==> src/rtl/program_loader.sv <==
`default_nettype none
// ============================================================================
// program_loader : framed, checksummed byte-stream loader for the rv32i
//                  instruction/data BRAMs; releases the core on 'G'.
// Revision 1.0
// ============================================================================

module program_loader #(
    parameter int  ADDR_WIDTH = 12,
    parameter int  MAX_WORDS  = 1024,
    localparam int DATA_WIDTH = 32
) (
    input  logic                  clk,
    input  logic                  rst,
    input  logic                  s_valid,
    input  logic [7:0]            s_data,
    output logic                  s_ready,
    output logic [ADDR_WIDTH-1:0] w_addr,
    output logic [DATA_WIDTH-1:0] w_dat,
    output logic [3:0]            w_byte_enb,
    output logic                  i_w_enb,
    output logic                  d_w_enb,
    output logic                  pc_stall,
    output logic                  d_bram_init_done,
    output logic                  busy,
    output logic                  error
);

    localparam int         IDX_W = ADDR_WIDTH - 2;
    localparam logic [7:0] CMD_I = 8'h49;
    localparam logic [7:0] CMD_D = 8'h44;
    localparam logic [7:0] CMD_G = 8'h47;

    typedef enum logic [2:0] {
        ST_IDLE    = 3'd0,
        ST_CNT_LO  = 3'd1,
        ST_CNT_HI  = 3'd2,
        ST_PAYLOAD = 3'd3,
        ST_WRITE   = 3'd4,
        ST_CHECK   = 3'd5,
        ST_RUN     = 3'd6,
        ST_ERROR   = 3'd7
    } state_t;

    state_t                  state_q, state_d;
    logic [IDX_W-1:0]        idx_q, idx_d;
    logic [15:0]             cnt_q, cnt_d;
    logic [7:0]              sum_q, sum_d;
    logic [DATA_WIDTH-1:0]   word_q, word_d;
    logic [1:0]              bcnt_q, bcnt_d;
    logic                    tgt_q, tgt_d;          // 1 = data BRAM

    logic                    s_ready_q, s_ready_d;
    logic [ADDR_WIDTH-1:0]   w_addr_q, w_addr_d;
    logic [DATA_WIDTH-1:0]   w_dat_q, w_dat_d;
    logic                    i_we_q, i_we_d;
    logic                    d_we_q, d_we_d;
    logic                    pc_stall_q, pc_stall_d;
    logic                    done_q, done_d;
    logic                    busy_q, busy_d;
    logic                    error_q, error_d;

    logic                    byte_fire;
    logic [15:0]             cnt_new;
    logic                    last_word;

    assign byte_fire = s_valid && s_ready_q;
    assign cnt_new   = {s_data, cnt_q[7:0]};
    assign last_word = (16'(idx_q) + 16'd1) == cnt_q;

    always_comb begin
        state_d  = state_q;
        idx_d    = idx_q;
        cnt_d    = cnt_q;
        sum_d    = sum_q;
        word_d   = word_q;
        bcnt_d   = bcnt_q;
        tgt_d    = tgt_q;
        w_addr_d = w_addr_q;
        w_dat_d  = w_dat_q;
        i_we_d   = 1'b0;
        d_we_d   = 1'b0;

        case (state_q)
            ST_IDLE: begin
                if (byte_fire) begin
                    if (s_data == CMD_I || s_data == CMD_D) begin
                        state_d = ST_CNT_LO;
                        tgt_d   = (s_data == CMD_D);
                        idx_d   = '0;
                        sum_d   = '0;
                        bcnt_d  = '0;
                    end else if (s_data == CMD_G) begin
                        state_d = ST_RUN;
                    end else begin
                        state_d = ST_ERROR;
                    end
                end
            end
            ST_CNT_LO: begin
                if (byte_fire) begin
                    cnt_d[7:0] = s_data;
                    sum_d      = sum_q + s_data;
                    state_d    = ST_CNT_HI;
                end
            end
            ST_CNT_HI: begin
                if (byte_fire) begin
                    cnt_d = cnt_new;
                    sum_d = sum_q + s_data;
                    if (cnt_new == 16'd0 || int'(cnt_new) > MAX_WORDS)
                        state_d = ST_ERROR;
                    else
                        state_d = ST_PAYLOAD;
                end
            end
            ST_PAYLOAD: begin
                if (byte_fire) begin
                    // Shift in from the top so the first byte ends in [7:0].
                    word_d = {s_data, word_q[DATA_WIDTH-1:8]};
                    sum_d  = sum_q + s_data;
                    bcnt_d = bcnt_q + 2'd1;
                    if (bcnt_q == 2'd3) begin
                        state_d  = ST_WRITE;
                        w_addr_d = {idx_q, 2'b00};
                        w_dat_d  = word_d;
                        i_we_d   = !tgt_q;
                        d_we_d   = tgt_q;
                    end
                end
            end
            ST_WRITE: begin
                idx_d   = idx_q + 1'b1;
                state_d = last_word ? ST_CHECK : ST_PAYLOAD;
            end
            ST_CHECK: begin
                if (byte_fire)
                    state_d = (s_data == sum_q) ? ST_IDLE : ST_ERROR;
            end
            ST_RUN:   state_d = ST_RUN;
            ST_ERROR: state_d = ST_ERROR;
            default:  state_d = ST_ERROR;
        endcase

        s_ready_d  = (state_d == ST_IDLE)    || (state_d == ST_CNT_LO) ||
                     (state_d == ST_CNT_HI)  || (state_d == ST_PAYLOAD) ||
                     (state_d == ST_CHECK);
        busy_d     = !((state_d == ST_IDLE) || (state_d == ST_RUN) ||
                       (state_d == ST_ERROR));
        error_d    = (state_d == ST_ERROR);
        // Core release lags RUN entry by one cycle.
        pc_stall_d = (state_q != ST_RUN);
        done_d     = (state_q == ST_RUN);
    end

    always_ff @(posedge clk) begin
        if (rst) begin
            state_q    <= ST_IDLE;
            idx_q      <= '0;
            cnt_q      <= '0;
            sum_q      <= '0;
            word_q     <= '0;
            bcnt_q     <= '0;
            tgt_q      <= 1'b0;
            s_ready_q  <= 1'b0;
            w_addr_q   <= '0;
            w_dat_q    <= '0;
            i_we_q     <= 1'b0;
            d_we_q     <= 1'b0;
            pc_stall_q <= 1'b1;
            done_q     <= 1'b0;
            busy_q     <= 1'b0;
            error_q    <= 1'b0;
        end else begin
            state_q    <= state_d;
            idx_q      <= idx_d;
            cnt_q      <= cnt_d;
            sum_q      <= sum_d;
            word_q     <= word_d;
            bcnt_q     <= bcnt_d;
            tgt_q      <= tgt_d;
            s_ready_q  <= s_ready_d;
            w_addr_q   <= w_addr_d;
            w_dat_q    <= w_dat_d;
            i_we_q     <= i_we_d;
            d_we_q     <= d_we_d;
            pc_stall_q <= pc_stall_d;
            done_q     <= done_d;
            busy_q     <= busy_d;
            error_q    <= error_d;
        end
    end

    assign s_ready          = s_ready_q;
    assign w_addr           = w_addr_q;
    assign w_dat            = w_dat_q;
    assign w_byte_enb       = (i_we_q || d_we_q) ? 4'b1111 : 4'b0000;
    assign i_w_enb          = i_we_q;
    assign d_w_enb          = d_we_q;
    assign pc_stall         = pc_stall_q;
    assign d_bram_init_done = done_q;
    assign busy             = busy_q;
    assign error            = error_q;

endmodule

`default_nettype wire

==> config.mk <==
export PLATFORM = asap7
export DESIGN_NAME = program_loader
export DESIGN_NICKNAME = d
export VERILOG_FILES = /design/src/rtl/program_loader.sv
export SDC_FILE = /design/constraint.sdc
export NUM_CORES = 1
export LEC_CHECK = 0
export BUFFER_PORTS_ARGS = -buffer_cell BUFx2_ASAP7_75t_R
export CAP_MARGIN = 0
export CORE_ASPECT_RATIO = 0.7
export CORE_UTILIZATION = 45
export CORNER = WC
export DETAILED_ROUTE_END_ITERATION = 7
export GPL_ROUTABILITY_DRIVEN = 0
export MAX_ROUTING_LAYER = M5
export PLACE_DENSITY = 0.65
export SLEW_MARGIN = 20
export SYNTH_ARGS = -nofsm -noshare
export SYNTH_HDL_FRONTEND = slang
export SYNTH_SLANG_ARGS = --single-unit
==> constraint.sdc <==
# times in ps, capacitances in fF
create_clock -name clk -period 835 [get_ports clk]
set_input_delay 83.5 -clock clk [delete_from_list [all_inputs] [get_ports clk]]
set_output_delay 83.5 -clock clk [all_outputs]
set_load 0.5 [all_outputs]
==> flow_metrics.tcl, run 1 <==
set metrics [dict create \
    outcome "complete, no violations" \
    p_leak_uw 1.30 \
    worst_pin_slew_ps 238 \
    root_buffer "BUFx4" \
    crit_family "simple AND/OR/NAND/NOR gates" \
    syn_to_final_growth_pct 4.62 \
    path_common_cell "AND5x1" \
    synth_top_cell_area_share_pct 37.1 \
    hold_depth 2 \
    wl_m4_um 160 \
    post_cts_resized 0 \
    r2r_start "idx_q[0]" \
    htreeDepth 4 \
    clk_pin_slew_ps 22 \
    clock_latency_ps 123 \
    rows 43 \
    worstPathRequired_ps 945 \
    cp_cell_sequence "OR4x1, OR3x1, XOR2x2, AND5x1, AND5x1, OR3x2, NAND2x1, OA211x2" \
    synthTopCellsByArea "DFFHQNx1, OA211x2, BUFx2" \
    drive_gt1_share_pct 36.8 \
    hold_viol 0 \
    period_minus_slack_ps 699 \
    m2_length_um 800 \
    synth.ff_latch_count 113 \
    period_share_pct 83.8 \
    p_total_uw 404 \
    rsz0062_at_grt "no" \
    worst_r2r_path_depth 8 \
    grt-ovfl-total 0 \
    whs_endpoint "cnt_q[14]" \
    rrSetupSlack_ps 136 \
    num_vias 5554 \
    worstSetupStartpointType "flip-flop" \
    critPathSlowestCell "OR4x1" \
    crit_buf_inv 0 \
    fin_skew_ps 8.01 \
    critPathMaxFanout 15 \
    whs_ps 25.8 \
    drcViolationCount 0 \
    clockBufferDepth 2 \
    synthCells 734 \
    final_util_pct 47.7 \
    critPathKind "flip-flop to flip-flop" \
    cts_tree "done" \
    synth-xor-area-share_pct 4.54 \
    dp_hpwl_um 1170 \
    async_reset_ff_share_pct 0 \
    drt_wl_total_um 1640 \
    start_util_pct 45.6 \
    ys.flop_type "DFFHQNx1" \
    core-area_um2 194 \
    diodes 0 \
    worstSetupEndpointType "flip-flop" \
    synth_top_area_cell "DFFHQNx1" \
    via_per_inst 7.05 \
    drtPass1Iterations 4 \
    yosysWarningCount 1 \
    grt.total_usage_pct 10.2 \
    worstPathArrival_ps 810 \
    cts_hold_buf 0 \
    synthesis.area_per_instance_um2 0.121 \
    fin_tns_setup_ps 0 \
    p_per_area_nw_per_um2 4360 \
    first_iter_violations 175 \
    ys_seq_area_share_pct 37.1 \
    synth_comb_area_leader "simple AND/OR/NAND/NOR gates" \
    wl_per_cell_um 2.08 \
    grt_pass1_vias 5131 \
    yosys.area_share.adder_pct 1.38 \
    io_buffer_count 63 \
    dieHeight_um 13.7 \
    ant_nets 0 \
    cts.sinks 113 \
    ir_worst_vdd_mv 1.59 \
    design_area_um2 92.8 \
    synthSimpleGateAreaFrac_pct 21.7 \
    setup_viol 0 \
    cts_setup_buffers 0 \
    hp-start "s_data[6]" \
    fmax_mhz 1430 \
    grt_max_degree 80 \
    die_area_um2 258 \
    netlist_area_um2 88.7 \
    die_w_um 18.8 \
    ios 66 \
    cts_made_buffers 17 \
    grt_first_pass_wirelength_um 2570 \
    synth_cell_types 32 \
    relSlewSlack_pct 25.7 \
    dpl_cell_area_um2 86.3 \
    drv_slew 0 \
    hold_class "input pin to flip-flop" \
    synth_compound_area_share_pct 19.0 \
    cpPeakStageDelay_ps 147 \
    r2r_end "busy" \
    finalNetCount 706 \
    drv_cap 0 \
    route.m3.wl_um 643 \
]
## cell usage after synthesis, types with 8 or more instances
master,instances
XNOR2x2,17
OR2x2,10
AO21x1,21
OR4x1,12
BUFx2,125
OR3x1,25
AND3x1,16
DFFHQNx1,113
NAND2x1,87
AND4x1,8
OA21x2,25
NOR2x1,28
AOI21x1,10
INVx1,100
OA211x2,87
## worst max path at each step
stage / start / to / slack [ps] / cells after the start
floorplan: s_data[0] / sum_q[7] / 164 / 17
global placement: s_data[0] / sum_q[7] / 138 / 17
detailed placement: s_data[0] / sum_q[7] / 118 / 17
CTS: idx_q[0] / busy / 142 / 8
global route: idx_q[0] / busy / 122 / 8
finish: idx_q[0] / busy / 136 / 8
## cell type report
class	instances	area (um^2)
tie	2	0.0875
sequential	113	33.0
tap	86	2.51
fill	989	102
clock inverter	6	0.525
clock buffer	26	6.01
timing repair buffer	68	5.00
inverter	100	4.40
multi-input combinational	387	41.3
## cell usage in the layout, fill, tap and decap left out, drive strengths merged, types with 7 or more instances in the layout
master,count
DFFHQN,113
INV,106
BUF,94
NAND2,87
OA211,87
NOR2,28
OR3,26
OA21,25
AO21,21
XNOR2,18
AND3,16
OR4,12
OR2,10
AOI21,10
AND4,8
NOR3,7
XOR2,7
## worst register-to-register path: stages (launching register included)
cell and delay, ps:
DFFHQNx1 137, OR4x1 148, OR3x1 108, XOR2x2 66, AND5x1 53, AND5x1 69, OR3x2 40, NAND2x1 13
OA211x2 52
## cells by family (layout without fill, tap and decap cells)
kind of cell             Yosys count  in the layout
AND/OR/NAND/NOR                  207            207
adder cells (fa/ha/maj)            6              6
AO/OA/AOI/OAI                    149            149
other                              1              2
buffers and inverters            233            200
flip-flops                       113            113
XOR/XNOR                          25             25
## registers in the layout (all words and copies together) (netlist names)
register / cells
cnt_q: 16
d_w_enb: 1
error: 1
idx_q: 10
busy: 1
word_q: 24
bcnt_q: 2
tgt_q: 1
w_addr: 10
pc_stall: 1
w_dat: 32
s_ready: 1
i_w_enb: 1
d_bram_init_done: 1
state_q: 3
sum_q: 8
## power by group
group	internal [uW]	switching, uW	total [uW]
registers	140	8.50	148
logic	36.3	39.7	76.9
clock network	123	55.9	179
total	299	104	404
## layer usage
metal / track usage (%) / vias to the layer above / part of all wire (%)
M6: - / 0 / 0
M3: 11.9 / 299 / 39
M5: 2.17 / 0 / 2.0
M7: - / - / 0
M4: 2.96 / 34 / 9.8
M1: - / 2219 / -
M2: 22.2 / 3002 / 49
## stage by stage
step	cells	setup WS, ps
after global routing	788	122
after detailed placement	756	118
after global placement	756	138
final	788	136
after floorplan	735	164
after CTS	788	142
No activity file was read; power rests on OpenSTA's default activity.
==> run 2: changes to the inputs <==
==> constraint.sdc (replaced) <==
# times in ps, capacitances in fF
create_clock -name clk -period 670 [get_ports clk]
set_input_delay 67 -clock clk [delete_from_list [all_inputs] [get_ports clk]]
set_output_delay 67 -clock clk [all_outputs]
set_load 0.5 [all_outputs]
==> flow_metrics.tcl, run 2 (same netlist as run 1, synthesis figures left out) <==
set metrics [dict create \
    worstPathRequired_ps 764 \
    period_share_pct 94.2 \
    syn_to_final_growth_pct 4.29 \
    hold_class "input pin to flip-flop" \
    fin_tns_setup_ps 0 \
    dieHeight_um 13.7 \
    fin_skew_ps 8.48 \
    die_w_um 18.8 \
    dp_hpwl_um 1160 \
    htreeDepth 4 \
    grt_max_degree 91 \
    via_per_inst 7.06 \
    final_common_cell "DFFHQNx1" \
    nFillCells 969 \
    setup_viol 0 \
    grt_first_pass_wirelength_um 2560 \
    mostFrequentLayoutCells "DFFHQNx1, INVx1, NAND2x1, OA211x2, BUFx2" \
    clk_pin_slew_ps 21 \
    worstSetupEndpointType "flip-flop" \
    cts.sinks 113 \
    worst_pin_slew_ps 232 \
    grt.total_usage_pct 10.1 \
    ant_nets 0 \
    m2_length_um 788 \
    num_vias 5660 \
    drt_wl_total_um 1620 \
    drcViolationCount 0 \
    clockBufferDepth 2 \
    drtPass1Iterations 4 \
    io_buffer_count 63 \
    p_leak_uw 1.28 \
    wl_per_cell_um 2.01 \
    critPathKind "flip-flop to flip-flop" \
    ios 66 \
    whs_ps 11.4 \
    first_iter_violations 178 \
    hold_viol 0 \
    drv_cap 0 \
    critPathMaxFanout 3 \
    clock_latency_ps 122 \
    dp_cells 768 \
    fmax_mhz 1580 \
    period_minus_slack_ps 631 \
    post_cts_resized 0 \
    finalNetCount 722 \
    outcome "complete, no violations" \
    route.m3.wl_um 633 \
    cts_hold_buf 0 \
    root_buffer "BUFx4" \
    ir_worst_vdd_mv 1.87 \
    rows 43 \
    wl_m4_um 162 \
    diodes 0 \
    start_util_pct 45.6 \
    p_per_area_nw_per_um2 4850 \
    core-area_um2 194 \
    rsz0062_at_grt "no" \
    cts_tree "done" \
    grt-ovfl-total 0 \
    stdcell_count 802 \
    die_area_um2 258 \
    largest_reg_flops 32 \
    cts_made_buffers 17 \
    worstPathArrival_ps 725 \
    drive_gt1_share_pct 38.0 \
    worstSetupStartpointType "flip-flop" \
    drv_slew 0 \
    grt_pass1_vias 5114 \
    relSlewSlack_pct 27.4 \
]
-- run 2: cell count changes in the layout (fill, tap and decap cells not counted), sizes merged --
cell	change
BUF	+12
INV	+2
-- run 2: area by class of cell --
| type | instances | area [um^2] | share of cell area [%] |
|---|---|---|---|
| Sequential cell | 113 | 33.0 | 35.6 |
| Clock buffer | 22 | 4.08 | 4.41 |
| Timing Repair Buffer | 84 | 6.52 | 7.04 |
| Clock inverter | 8 | 0.642 | 0.693 |
| Tie cell | 2 | 0.0875 | 0.0946 |
| Tap cell | 86 | 2.51 | 2.71 |
| Inverter | 100 | 4.40 | 4.76 |
| Multi-Input combinational cell | 387 | 41.3 | 44.7 |
-- run 2: layer usage --
| layer | part of all wire [%] | GRT usage (%) | vias to the layer above |
|---|---|---|---|
| M1 | - | - | 2250 |
| M2 | 49 | 22.1 | 3054 |
| M3 | 39 | 11.8 | 317 |
| M4 | 10 | 2.67 | 39 |
| M5 | 2.0 | 2.28 | 0 |
| M6 | 0 | - | 0 |
| M7 | 0 | - | - |
-- run 2: metrics by stage --
stage               util (%)  worst slack [ps]  total power, uW  area [um^2]
global route            47.6              4.40              462         92.5
global placement        44.9              35.2              283         87.2
detailed placement      44.9              19.9              284         87.2
floorplan                  -              15.0              278         88.7
finish                  47.6              38.6              449         92.5
CTS                     47.3              22.9              449         91.9
-- run 2: worst max-delay path, stage by stage (launching register included) --
cell	delay [ps]
DFFHQNx1	91
INVx1	29
FAx1	38
INVx1	27
FAx1	38
INVx1	29
FAx1	35
INVx1	27
FAx1	34
INVx1	28
FAx1	46
FAx1	44
XNOR2x2	49
OR3x1	44
OA21x2	28
NOR2x1	15
-- run 2: timing repair --
action,CTS,global route
setup buffers,0,2
endpoints found under the hold margin,0,0
setup endpoints to repair,0,1
-- run 2: final timing paths --
path,start,to,slack (ps),cells past startpoint
worst max-delay path,sum_q[1],sum_q[7],39,15
worst min-delay path,s_data[6],cnt_q[14],11,2
worst max register to register,sum_q[1],sum_q[7],39,15
worst min register to register,tgt_q,i_w_enb,94,1
-- run 2: power by group --
group	switching [uW]	internal, uW
registers	10.3	174
clock network	65.9	102
logic	49.1	46.6
==> run 3: changes to the inputs <==
--- a/config.mk
+++ b/config.mk
@@ -13,7 +13,7 @@
 export DETAILED_ROUTE_END_ITERATION = 7
 export GPL_ROUTABILITY_DRIVEN = 0
 export MAX_ROUTING_LAYER = M5
-export PLACE_DENSITY = 0.65
+export PLACE_DENSITY_LB_ADDON = 0.3
 export SLEW_MARGIN = 20
 export SYNTH_ARGS = -nofsm -noshare
 export SYNTH_HDL_FRONTEND = slang
==> flow_metrics.tcl, run 3 (same netlist as run 1, synthesis figures left out) <==
set metrics [dict create \
    drv_slew 0 \
    finalNetCount 720 \
    dp_cells 769 \
    cts_hold_buf 0 \
    worstSetupEndpointType "flip-flop" \
    p_leak_uw 1.31 \
    seqCellArea_um2 33.0 \
    stdcell_count 802 \
    p_total_uw 500 \
    root_buffer "BUFx4" \
    internal-power_uw 370 \
    dieHeight_um 13.7 \
    period_share_pct 95.6 \
    nFillCells 978 \
    cts_tree "done" \
    switching_power_uw 129 \
    drt_wl_total_um 1620 \
    drv_cap 0 \
    grt_pass1_vias 5125 \
    worstPathRequired_ps 766 \
    grt.total_usage_pct 10.2 \
    critPathSlowestCell "DFFHQNx1" \
    dp_hpwl_um 1180 \
    rsz0062_at_grt "no" \
    hold_viol 0 \
    cpPeakStageDelay_ps 101 \
    dpl_cell_area_um2 87.3 \
    num_vias 5696 \
    final_util_pct 48.3 \
    worst_pin_slew_ps 237 \
    grt-ovfl-total 0 \
    wl_per_cell_um 2.02 \
    sw_frac_of_total_pct 25.9 \
    rrSetupSlack_ps 29 \
    drcViolationCount 0 \
    post_cts_resized 0 \
    worstSetupStartpointType "flip-flop" \
    final_common_cell "DFFHQNx1" \
    core-area_um2 194 \
    design_area_um2 93.8 \
    period_minus_slack_ps 641 \
    grt_first_pass_wirelength_um 2580 \
    htreeDepth 4 \
    die_w_um 18.8 \
    mostFrequentLayoutCells "DFFHQNx1, INVx1, NAND2x1, OA211x2, BUFx2" \
    ant_nets 0 \
    fmax_mhz 1560 \
    setup_viol 0 \
    clockBufferDepth 2 \
    path_common_cell "FAx1" \
    via_per_inst 7.10 \
    p_seq_share_pct 36.9 \
    grt_max_degree 37 \
    cts_made_buffers 17 \
    cp_cell_sequence "NOR2x1, FAx1, INVx1, FAx1, INVx1, FAx1, INVx1, FAx1, INVx1, FAx1, FAx1, XNOR2x2, OR3x1, OA21x2, NOR2x1" \
    hold_class "input pin to flip-flop" \
    critPathKind "flip-flop to flip-flop" \
    fin_skew_ps 9.24 \
    worstPathArrival_ps 737 \
    start_util_pct 45.6 \
    cts.sinks 113 \
    first_iter_violations 164 \
    relSlewSlack_pct 25.9 \
    multi_input_area_um2 41.3 \
    largest_reg_flops 32 \
    ir_worst_vdd_mv 1.99 \
    comb_power_share_pct 19.3 \
    rows 43 \
    p_per_area_nw_per_um2 5330 \
    clock_latency_ps 124 \
    clk_pin_slew_ps 21 \
    die_area_um2 258 \
    fin_tns_setup_ps 0 \
    drtPass1Iterations 4 \
    drive_gt1_share_pct 38.0 \
    outcome "complete, no violations" \
    critPathMaxFanout 4 \
    cts_setup_buffers 0 \
    ios 66 \
    power.share.clock_pct 43.8 \
    diodes 0 \
    syn_to_final_growth_pct 5.74 \
    io_buffer_count 63 \
]
==> run 3: critical path: cells and delay by family, from the launching register on <==
family,cells,cell delay [ps]
AOI/OAI and AO/OA,1,29
xor gates and xnor gates,1,48
adders and majority gates,6,228
buffers and inverters,4,111
DFF,1,101
and+or+nand+nor,3,95
==> run 3: metal layers <==
layer / wire (um) / vias up / track usage (%)
M2: 770 / 3049 / 21.1
M7: 0 / - / -
M1: - / 2247 / -
M6: 0 / 0 / -
M3: 657 / 351 / 12.6
M5: 36 / 0 / 2.41
M4: 157 / 49 / 2.92
==> run 3: final cells by class <==
class                      instances  share of cell area (%)
sequential                       113                    35.1
multi-input combinational        387                    44.1
tap                               86                    2.67
inverter                         100                    4.69
clock inverter                     5                   0.529
timing repair buffer              82                    6.50
tie                                2                  0.0933
clock buffer                      27                    6.33
==> run 3: path summary, 6_finish.rpt <==
path	from	endpoint	depth (start not counted)
worst min register to register	tgt_q	i_w_enb	1
worst max-delay path	sum_q[0]	sum_q[7]	15
worst min-delay path	s_data[3]	cnt_q[11]	2
worst max register to register	sum_q[0]	sum_q[7]	15
==> run 3: through the flow <==
stage | hold WS, ps | worst slack, ps
after CTS | 5.17 | 27.0
after global routing | 11.2 | 6.65
after global placement | 99.7 | 34.4
after floorplan | 85.6 | 15.0
after detailed placement | 99.1 | 22.0
final | 18.5 | 29.2
==> run 3: power groups by stage <==
| stage | combinational [uW] | clock [uW] | sequential (uW) |
|---|---|---|---|
| 6_report | 96.4 | 219 | 185 |
| 5_1_grt | 101 | 228 | 185 |
| 4_1_cts | 95.5 | 222 | 184 |
| 3_5_place_dp | 95.2 | 0 | 190 |
| 3_3_place_gp | 94.2 | 0 | 190 |
| 2_1_floorplan | 90.4 | 0 | 187 |
